## src/rtl/pipe_pkg.sv

```systemverilog
// Shared definitions for the inter-stage pipeline registers: per-stage field
// widths, MEM/WB field offsets and the occupancy encoding.
package pipe_pkg;

    // Per-stage control / data widths
    localparam int IFID_CTRL_W  = 1;
    localparam int IFID_DATA_W  = 32;
    localparam int IDEX_CTRL_W  = 8;
    localparam int IDEX_DATA_W  = 70;
    localparam int EXMEM_CTRL_W = 4;
    localparam int EXMEM_DATA_W = 67;
    localparam int MEMWB_CTRL_W = 2;
    localparam int MEMWB_DATA_W = 67;

    // MEM/WB data field layout (LSB offsets)
    localparam int MEMWB_PCP2_LSB  = 0;
    localparam int MEMWB_ALU_LSB   = 16;
    localparam int MEMWB_STORE_LSB = 32;
    localparam int MEMWB_RD_LSB    = 48;
    localparam int MEMWB_SPARE_LSB = 51;

    // MEM/WB control bit positions
    localparam int MEMWB_REGWRITE_BIT = 0;
    localparam int MEMWB_REGSTORE_BIT = 1;

    // Number of entries held by a stage register
    typedef enum logic [1:0] {
        OCC_EMPTY = 2'd0,
        OCC_ONE   = 2'd1,
        OCC_FULL  = 2'd2
    } occ_e;

    // Map the two slot valid bits onto an occupancy code; (0,1) cannot occur.
    function automatic occ_e occ_of(input logic main_v, input logic skid_v);
        occ_e occ;
        if (main_v && skid_v)
            occ = OCC_FULL;
        else if (main_v || skid_v)
            occ = OCC_ONE;
        else
            occ = OCC_EMPTY;
        return occ;
    endfunction

endpackage

```

## src/rtl/pipe_slot.sv

```systemverilog
// One storage slot of a stage register: valid flag, control field and data
// field. Clearing a slot always zeroes control so a bubble never carries a
// live RegWrite; data is zeroed only when ZERO_DATA_ON_BUBBLE is set.
module pipe_slot
    import pipe_pkg::*;
#(
    parameter int CTRL_W              = 2,
    parameter int DATA_W              = 67,
    parameter bit ZERO_DATA_ON_BUBBLE = 1'b0
) (
    input  logic              clk,
    input  logic              rst_n,
    input  logic              load,
    input  logic              clear,
    input  logic [CTRL_W-1:0] in_ctrl,
    input  logic [DATA_W-1:0] in_data,
    output logic              valid,
    output logic [CTRL_W-1:0] ctrl,
    output logic [DATA_W-1:0] data
);

    // Valid and control: clear wins over load
    always_ff @(posedge clk or negedge rst_n) begin
        if (!rst_n) begin
            valid <= 1'b0;
            ctrl  <= '0;
        end else if (clear) begin
            valid <= 1'b0;
            ctrl  <= '0;
        end else if (load) begin
            valid <= 1'b1;
            ctrl  <= in_ctrl;
        end
    end

    // Data: optionally zeroed on a bubble, otherwise holds its last value
    always_ff @(posedge clk or negedge rst_n) begin
        if (!rst_n) begin
            data <= '0;
        end else if (clear) begin
            if (ZERO_DATA_ON_BUBBLE)
                data <= '0;
        end else if (load) begin
            data <= in_data;
        end
    end

endmodule

```

## src/rtl/pipe_stage_reg.sv

```systemverilog
// Reusable inter-stage pipeline register with a 2-entry skid buffer.
// in_ready depends only on the skid valid flop, so no combinational path runs
// from out_ready to in_ready. flush turns both slots into bubbles. stall_cnt
// counts cycles where a valid entry is held back by downstream.
module pipe_stage_reg
    import pipe_pkg::*;
#(
    parameter int CTRL_W              = 2,
    parameter int DATA_W              = 67,
    parameter bit ZERO_DATA_ON_BUBBLE = 1'b0,
    parameter int CNT_W               = 8
) (
    input  logic              clk,
    input  logic              rst_n,
    input  logic              flush,
    input  logic              in_valid,
    output logic              in_ready,
    input  logic [CTRL_W-1:0] in_ctrl,
    input  logic [DATA_W-1:0] in_data,
    output logic              out_valid,
    input  logic              out_ready,
    output logic [CTRL_W-1:0] out_ctrl,
    output logic [DATA_W-1:0] out_data,
    output logic [1:0]        occupancy,
    output logic [CNT_W-1:0]  stall_cnt,
    input  logic              stall_cnt_clr
);

    // Saturating increment: sticks at all-ones instead of wrapping
    function automatic logic [CNT_W-1:0] sat_inc(input logic [CNT_W-1:0] v);
        logic [CNT_W-1:0] r;
        if (&v)
            r = v;
        else
            r = v + 1'b1;
        return r;
    endfunction

    logic              main_v;
    logic              skid_v;
    logic [CTRL_W-1:0] skid_ctrl;
    logic [DATA_W-1:0] skid_data;
    logic              accept;
    logic              drain;
    logic              main_load;
    logic              main_clear;
    logic              skid_load;
    logic              skid_clear;
    logic [CTRL_W-1:0] main_src_ctrl;
    logic [DATA_W-1:0] main_src_data;

    assign accept = in_valid & in_ready;
    assign drain  = main_v & out_ready;

    // Main slot is refilled when it is empty or draining; the skid entry is
    // older than anything upstream, so it takes precedence as the source.
    assign main_load     = (accept & (~main_v | drain)) | (drain & skid_v);
    assign main_clear    = flush | (drain & ~skid_v & ~accept);
    assign main_src_ctrl = skid_v ? skid_ctrl : in_ctrl;
    assign main_src_data = skid_v ? skid_data : in_data;

    // Skid captures an accepted entry only when main is occupied and stalled
    assign skid_load  = accept & main_v & ~drain;
    assign skid_clear = flush | (skid_v & drain);

    pipe_slot #(
        .CTRL_W              (CTRL_W),
        .DATA_W              (DATA_W),
        .ZERO_DATA_ON_BUBBLE (ZERO_DATA_ON_BUBBLE)
    ) u_main (
        .clk     (clk),
        .rst_n   (rst_n),
        .load    (main_load),
        .clear   (main_clear),
        .in_ctrl (main_src_ctrl),
        .in_data (main_src_data),
        .valid   (main_v),
        .ctrl    (out_ctrl),
        .data    (out_data)
    );

    pipe_slot #(
        .CTRL_W              (CTRL_W),
        .DATA_W              (DATA_W),
        .ZERO_DATA_ON_BUBBLE (ZERO_DATA_ON_BUBBLE)
    ) u_skid (
        .clk     (clk),
        .rst_n   (rst_n),
        .load    (skid_load),
        .clear   (skid_clear),
        .in_ctrl (in_ctrl),
        .in_data (in_data),
        .valid   (skid_v),
        .ctrl    (skid_ctrl),
        .data    (skid_data)
    );

    assign out_valid = main_v;
    assign in_ready  = ~skid_v;
    assign occupancy = occ_of(main_v, skid_v);

    // Back-pressure counter: clear has priority; flush leaves it untouched
    always_ff @(posedge clk or negedge rst_n) begin
        if (!rst_n)
            stall_cnt <= '0;
        else if (stall_cnt_clr)
            stall_cnt <= '0;
        else if (main_v && !out_ready)
            stall_cnt <= sat_inc(stall_cnt);
    end

endmodule

```

## config.mk

```make
export PLATFORM = asap7
export DESIGN_NAME = pipe_stage_reg
export DESIGN_NICKNAME = d
export VERILOG_FILES = /design/src/rtl/pipe_pkg.sv /design/src/rtl/pipe_slot.sv /design/src/rtl/pipe_stage_reg.sv
export SDC_FILE = /design/constraint.sdc
export NUM_CORES = 1
export LEC_CHECK = 0
export ABC_AREA = 1
export BUFFER_PORTS_ARGS = -buffer_cell BUFx2_ASAP7_75t_R
export CELL_PAD_IN_SITES_DETAIL_PLACEMENT = 0
export CELL_PAD_IN_SITES_GLOBAL_PLACEMENT = 1
export CORE_MARGIN = 1
export CORE_UTILIZATION = 46
export CORNER = TC
export DETAILED_ROUTE_END_ITERATION = 6
export GPL_TIMING_DRIVEN = 0
export PLACE_DENSITY_LB_ADDON = 0.15
export SLEW_MARGIN = 40
export SYNTH_ARGS = -nofsm -noshare
export SYNTH_HDL_FRONTEND = slang
export SYNTH_SLANG_ARGS = --single-unit
```

## constraint.sdc

```tcl
# times in ps, capacitances in fF
create_clock -name clk -period 340 [get_ports clk]
set_clock_uncertainty 20 [all_clocks]
set_input_delay 68 -clock clk [delete_from_list [all_inputs] [get_ports clk]]
set_output_delay 68 -clock clk [all_outputs]
set_load 2 [all_outputs]
```

==> results of run 1 <==
through the flow:
step / util (%) / cells / power (mW) / area, um2 / setup TNS [ps]
final: 60.8 / 1293 / 1.55 / 145 / 0
after global routing: 60.8 / 1293 / 1.60 / 145 / 0
after CTS: 60.3 / 1284 / 1.56 / 144 / 0
after detailed placement: 56.0 / 1178 / 1.09 / 134 / 0
after global placement: 55.6 / 1176 / 1.09 / 133 / -1916
after floorplan: - / 907 / 0.962 / 118 / 0
power breakdown:
group	internal, mW	switching, mW	leakage [nW]
Sequential	0.615	0.114	25.4
Clock	0.239	0.210	6.60
Combinational	0.172	0.196	69.7
Total	1.03	0.520	102
path summary, 6_finish.rpt:
kind / end / slack [ps]
min in group asynchronous: u_main.data[40] / 10
min: u_skid.data[41] / 4
max: occupancy[0] / 10
min reg2reg: u_main.data[12] / 36
max in group asynchronous: u_main.data[65] / 192
max reg2reg: u_skid.data[27] / 19
kinds of logic after synthesis:
logic type / share of synthesized area [%]
simple gates: 20.1
compound gates: 21.8
flops: 50.3
buf+inv: 7.43
xor+xnor: 0.288
other cells: 0.0392
cells in the mapped netlist (3+ instances only):
master / number
AOI21x1: 5
BUFx3: 13
NOR2x1: 79
AO21x1: 69
INVx1: 86
OR3x1: 3
NAND2x2: 3
DFFASRHQNx1: 148
BUFx2: 20
NAND2x1: 151
OA21x2: 3
INVx2: 4
NOR2x2: 5
OAI21x1: 146
NAND3x1: 3
BUFx6f: 10
cell usage in the layout, fill, tap and decap left out, types with 5 or more instances in the layout:
cell type / count
AO21x1: 69
AOI21x1: 5
BUFx10: 18
BUFx2: 254
BUFx3: 16
BUFx6f: 10
DFFASRHQNx1: 148
INVx1: 86
INVx3: 5
NAND2x1: 151
NOR2x1: 79
NOR2x2: 5
OAI21x1: 146
TIEHIx1: 148
final cells by class:
type | instances | area, um2
fill | 1405 | 93.5
tap | 114 | 3.32
tie | 148 | 6.47
sequential | 148 | 56.1
clock buffer | 20 | 3.72
buffer | 43 | 4.23
clock inverter | 11 | 0.962
inverter | 90 | 3.99
timing repair buffer | 243 | 19.1
multi-input combinational | 476 | 47.0
per-layer routing:
metal	track usage, %	vias to the layer above
M5	2.95	0
M3	18.9	339
M1	-	3056
M6	0	0
M4	2.58	98
M2	20.6	4316
M7	0	-
state kept, by name (all words and copies together) (netlist names):
register      count
stall_cnt         8
u_main.valid      1
u_skid.ctrl       2
u_skid.valid      1
u_main.data      67
u_main.ctrl       2
u_skid.data      67
repair_timing:
action,in CTS,in global routing
setup endpoints to repair,1,1
hold buffers,76,5
setup buffers,1,1
gates resized for setup,3,0
cloned,0,1
hold endpoints to repair,129,5
tightest hold or removal path: cells and delay by family:
family	cells	cell delay [ps]
AOI/OAI and AO/OA	1	9
buffers and inverters	2	34
and+or+nand+nor	1	12
==> results.json, run 1 <==
{
  "status": "complete, no violations",
  "drt_pass1_iterations": 3,
  "fin_crit_sh_pct": 96.9,
  "dieArea_um2": 309,
  "yosysWarnings": 1,
  "worstPathMaxFanout": 12,
  "wl_m3_um": 1140,
  "grt_max_degree": 56,
  "cpPeakStageDelay_ps": 65,
  "worst_slew_pin_slew_ps": 107,
  "path_class": "reg -> out",
  "numClockSinks": 148,
  "reg2regPathDepth": 8,
  "ioPinCount": 156,
  "critPathArrivalTime_ps": 242,
  "worstSetupPathDepth": 3,
  "root_buffer": "BUFx4",
  "viasPerCell": 6.04,
  "dp_hpwl_um": 1660,
  "final-hold-violation-count": 0,
  "hp-class": "in -> reg",
  "dieHeight_um": 17.6,
  "cp_cell_sequence": "BUFx10 -> XOR2x2 -> BUFx2",
  "yosys.area.top_type": "DFFASRHQNx1",
  "layout-drive-gt1-share_pct": 28.6,
  "wl_per_cell_um": 1.75,
  "clock_latency_ps": 84,
  "rsz0062_at_grt": "no",
  "ir_drop_v": 0.00387,
  "slew_headroom_pct": 66.5,
  "layout.nets": 1242,
  "gp_congestion": 0.538,
  "final-setup-viol-count": 0,
  "maxSlewViolCount": 0,
  "ys_async_sr_fraction_pct": 100,
  "syn_to_final_growth_pct": 30.0,
  "yosysTopAreaCellShare_pct": 50.3,
  "crit_required_ps": 252,
  "cp-end-kind": "output pin",
  "worst_slack_ps": 10.4,
  "ys_seq_elements": 148,
  "synth-seq-area-share_pct": 50.3,
  "wl_m2_um": 867,
  "crit_buf_inv": 2,
  "synth_area_leaders": "DFFASRHQNx1 50%, OAI21x1 15%, NAND2x1 12%",
  "synth_cell_types": 23,
  "drt-total-wl_um": 2260,
  "crit_family": "flip-flops",
  "core-area_um2": 239,
  "netlist_area_um2": 111,
  "rows": 57,
  "p_leak_nw": 102,
  "die_x_um": 17.6,
  "worstHoldPathCells": 4,
  "final.min_clock_period_ps": 330,
  "num_vias": 7809,
  "preCtsSetupSlack_ps": 18.0,
  "clk_path_buf_depth": 2,
  "powerDensity_nw_per_um2": 10700,
  "hp-start": "in_data[41]",
  "final_antenna_net_count": 0,
  "num_antenna_cells": 0,
  "path_clk_slew_ps": 17,
  "cts_tree": "done",
  "syn_avg_cell_area_um2": 0.147,
  "crit_path_top_delay_cell": "DFFASRHQNx1",
  "grt_pass1_vias": 7557,
  "io_buffers": 155,
  "initial_core_util_pct": 46.7,
  "holdWs_ps": 3.87,
  "start_kind": "flip-flop",
  "h-tree-depth": 4,
  "synth_cells": 760,
  "crit_path_start": "u_skid.valid",
  "dr_wl_m4_um": 162,
  "gr-usage-all-layers_pct": 9.17,
  "yosys_most_used_dff": "DFFASRHQNx1",
  "cap_violations": 0,
  "gr-total-overflow": 0,
  "drt_iter0_markers": 75,
  "fmax_ghz": 3.03,
  "drc_errors": 0,
  "dr.max_layer_used": "M5",
  "r2r-start": "u_main.valid",
  "grt_pass1_wl_um": 3640,
  "cts_buffers": 17
}
No activity file was read; power rests on OpenSTA's default activity.
==> run 2: changes to the inputs <==
--- a/config.mk
+++ b/config.mk
@@ -5,12 +5,12 @@
 export SDC_FILE = /design/constraint.sdc
 export NUM_CORES = 1
 export LEC_CHECK = 0
-export ABC_AREA = 1
+export ABC_AREA = 0
 export BUFFER_PORTS_ARGS = -buffer_cell BUFx2_ASAP7_75t_R
 export CELL_PAD_IN_SITES_DETAIL_PLACEMENT = 0
 export CELL_PAD_IN_SITES_GLOBAL_PLACEMENT = 1
 export CORE_MARGIN = 1
-export CORE_UTILIZATION = 46
+export CORE_UTILIZATION = 45
 export CORNER = TC
 export DETAILED_ROUTE_END_ITERATION = 6
 export GPL_TIMING_DRIVEN = 0
==> results.json, run 2 <==
{
  "cpPeakStageDelay_ps": 61,
  "worstPathMaxFanout": 10,
  "seqPwrFrac_pct": 44.7,
  "path_clk_slew_ps": 16,
  "crit_family": "buffers and inverters",
  "rsz0062_at_grt": "no",
  "root_buffer": "BUFx4",
  "final_antenna_net_count": 0,
  "layout.nets": 1173,
  "path_class": "reg -> reg",
  "maxSlewViolCount": 0,
  "gr-total-overflow": 0,
  "final-setup-viol-count": 0,
  "yosysTopAreaCellShare_pct": 54.6,
  "yosys_most_used_dff": "DFFASRHQNx1",
  "dp_hpwl_um": 1640,
  "io_buffers": 154,
  "cts_buffers": 17,
  "fill_cells": 1266,
  "dieHeight_um": 17.1,
  "register_area_um2": 56.1,
  "layout-drive-gt1-share_pct": 38.4,
  "clkPwrFrac_pct": 29.7,
  "cp_cell_sequence": "BUFx3 -> BUFx3 -> AND2x2 -> OA211x2 -> BUFx6f -> BUFx6f -> OA211x2 -> AOI21x1",
  "num_antenna_cells": 0,
  "grt_max_degree": 67,
  "hp-class": "in -> reg",
  "status": "complete, no violations",
  "crit_path_top_delay_cell": "DFFASRHQNx1",
  "layout_top_registers": "u_main.data x67, u_skid.data x67, stall_cnt x8",
  "final.min_clock_period_ps": 331,
  "powerDensity_nw_per_um2": 11700,
  "slew_headroom_pct": 59.3,
  "cts_tree": "done",
  "gr-usage-all-layers_pct": 9.64,
  "rows": 55,
  "combPwrFrac_pct": 25.6,
  "syn_avg_cell_area_um2": 0.153,
  "h-tree-depth": 4,
  "start_kind": "flip-flop",
  "worst_slack_ps": 8.67,
  "synth_cell_types": 28,
  "dieArea_um2": 293,
  "p_int_mw": 1.11,
  "fin_crit_sh_pct": 97.5,
  "final-hold-violation-count": 0,
  "initial_core_util_pct": 46.0,
  "yosysMostFrequentCell": "DFFASRHQNx1",
  "yosysWarnings": 1,
  "clock_latency_ps": 84,
  "yosys.area.top_type": "DFFASRHQNx1",
  "netlist_area_um2": 103,
  "fmax_ghz": 3.02,
  "synth_cells": 671,
  "grt_pass1_vias": 7276,
  "cap_violations": 0,
  "final_cell_mix": "284 x BUFx2, 148 x DFFASRHQNx1, 148 x TIEHIx1",
  "drc_errors": 0,
  "critPathArrivalTime_ps": 374,
  "drt-total-wl_um": 2350,
  "drt_pass1_iterations": 4,
  "multiInputGateArea_um2": 39.1,
  "ir_drop_v": 0.00418,
  "syn_to_final_growth_pct": 34.1,
  "net-switching-power_uw": 502,
  "die_x_um": 17.1,
  "cp-end-kind": "flip-flop",
  "grt_pass1_wl_um": 3700,
  "crit_required_ps": 383,
  "gp_congestion": 0.544,
  "viasPerCell": 6.44,
  "finalInstanceArea_um2": 138,
  "worst_slew_pin_slew_ps": 130,
  "layout.cells.most_common": "BUFx2",
  "ys_seq_elements": 148,
  "p_leak_nw": 95.9,
  "crit_buf_inv": 4,
  "clk_path_buf_depth": 2,
  "core-area_um2": 224,
  "drt_iter0_markers": 167,
  "synth-seq-area-share_pct": 54.6,
  "ioPinCount": 156,
  "numClockSinks": 148,
  "swShare_pct": 31.1,
  "ys_top_cells_by_count": "148 x DFFASRHQNx1, 85 x INVx1, 74 x AO21x1, 72 x OA211x2",
  "synth_area_leaders": "DFFASRHQNx1 55%, OA211x2 8.2%, AOI21x1 7.9%",
  "num_vias": 7851,
  "preCtsSetupSlack_ps": 21.0,
  "dpl_cell_area_um2": 125,
  "wl_per_cell_um": 1.93,
  "ys_async_sr_fraction_pct": 100
}
run 2: cell count changes after synthesis, moves of 5 or more:
cell / previous run / this run
NAND2x1: 151 / 71
BUFx6f: 10 / 3
AOI21x1: 5 / 70
NOR2x1: 79 / 71
OA211x2: 0 / 72
BUFx2: 20 / 31
OAI21x1: 146 / 2
AO21x1: 69 / 74
run 2: through the flow:
stage	setup TNS [ps]	utilization, %	instances	hold WS [ps]	total power, mW
6_report	0	61.6	1220	3.95	1.61
4_1_cts	0	60.7	1196	0.148	1.61
3_3_place_gp	-1664	55.3	1082	37.6	1.11
2_1_floorplan	0	-	818	26.8	0.991
5_1_grt	0	61.6	1220	0.0374	1.66
3_5_place_dp	0	55.7	1084	37.8	1.12
run 2: routing by layer:
metal / wire [um] / up-vias / track usage (%)
M2: 941 / 4379 / 22.8
M1: - / 2915 / -
M7: 0 / - / 0
M5: 91 / 0 / 2.93
M4: 191 / 103 / 3.31
M3: 1130 / 454 / 18.5
M6: 0 / 0 / 0
run 2: area by class of cell:
class                   instances  area share (%)
flip-flops and latches        148            40.7
multi-input cells             390            28.4
repair buffers                262            14.6
tie cells                     148            4.70
clock buffers                  22            3.07
plain buffers                  46            2.99
inverters                      85            2.70
well taps                     110            2.33
clock inverters                 9           0.603
run 2: tightest hold or removal path, stage by stage:
cell	delay, ps
BUFx2	15
BUFx2	19
AO21x1	20
run 2: cells by family after synthesis:
kind of cell    after synthesis  share of synthesized area, %
flops                       148                          54.6
compound gates              225                          23.5
xor+xnor                      3                         0.468
other cells                   1                        0.0425
buf+inv                     132                          7.37
simple gates                162                          14.1
run 2: what timing repair did:
action	4_1_cts	5_1_grt
setup buffers	3	2
resized for setup	4	5
setup endpoints to repair	1	33
hold buffers	79	22
hold endpoints to repair	92	23
run 2: path summary, 6_finish.rpt:
kind / from / to / slack [ps] / cells after the start
setup / recovery: u_skid.valid / u_main.data[48] / 9 / 8
hold / removal: in_data[51] / u_skid.data[51] / 4 / 3
setup reg to reg: u_skid.valid / u_main.data[48] / 9 / 8
hold reg to reg: u_main.data[13] / u_main.data[13] / 37 / 1
max in group asynchronous: rst_n / u_skid.data[55] / 227 / 4
min in group asynchronous: rst_n / u_main.data[12] / 16 / 4
run 2: power groups by stage:
| stage | logic (mW) | registers, mW | clock network [mW] |
|---|---|---|---|
| 6_report | 0.413 | 0.720 | 0.479 |
| 5_1_grt | 0.435 | 0.728 | 0.501 |
| 4_1_cts | 0.409 | 0.721 | 0.484 |
| 3_5_place_dp | 0.390 | 0.730 | 0 |
| 3_3_place_gp | 0.383 | 0.731 | 0 |
| 2_1_floorplan | 0.272 | 0.719 | 0 |
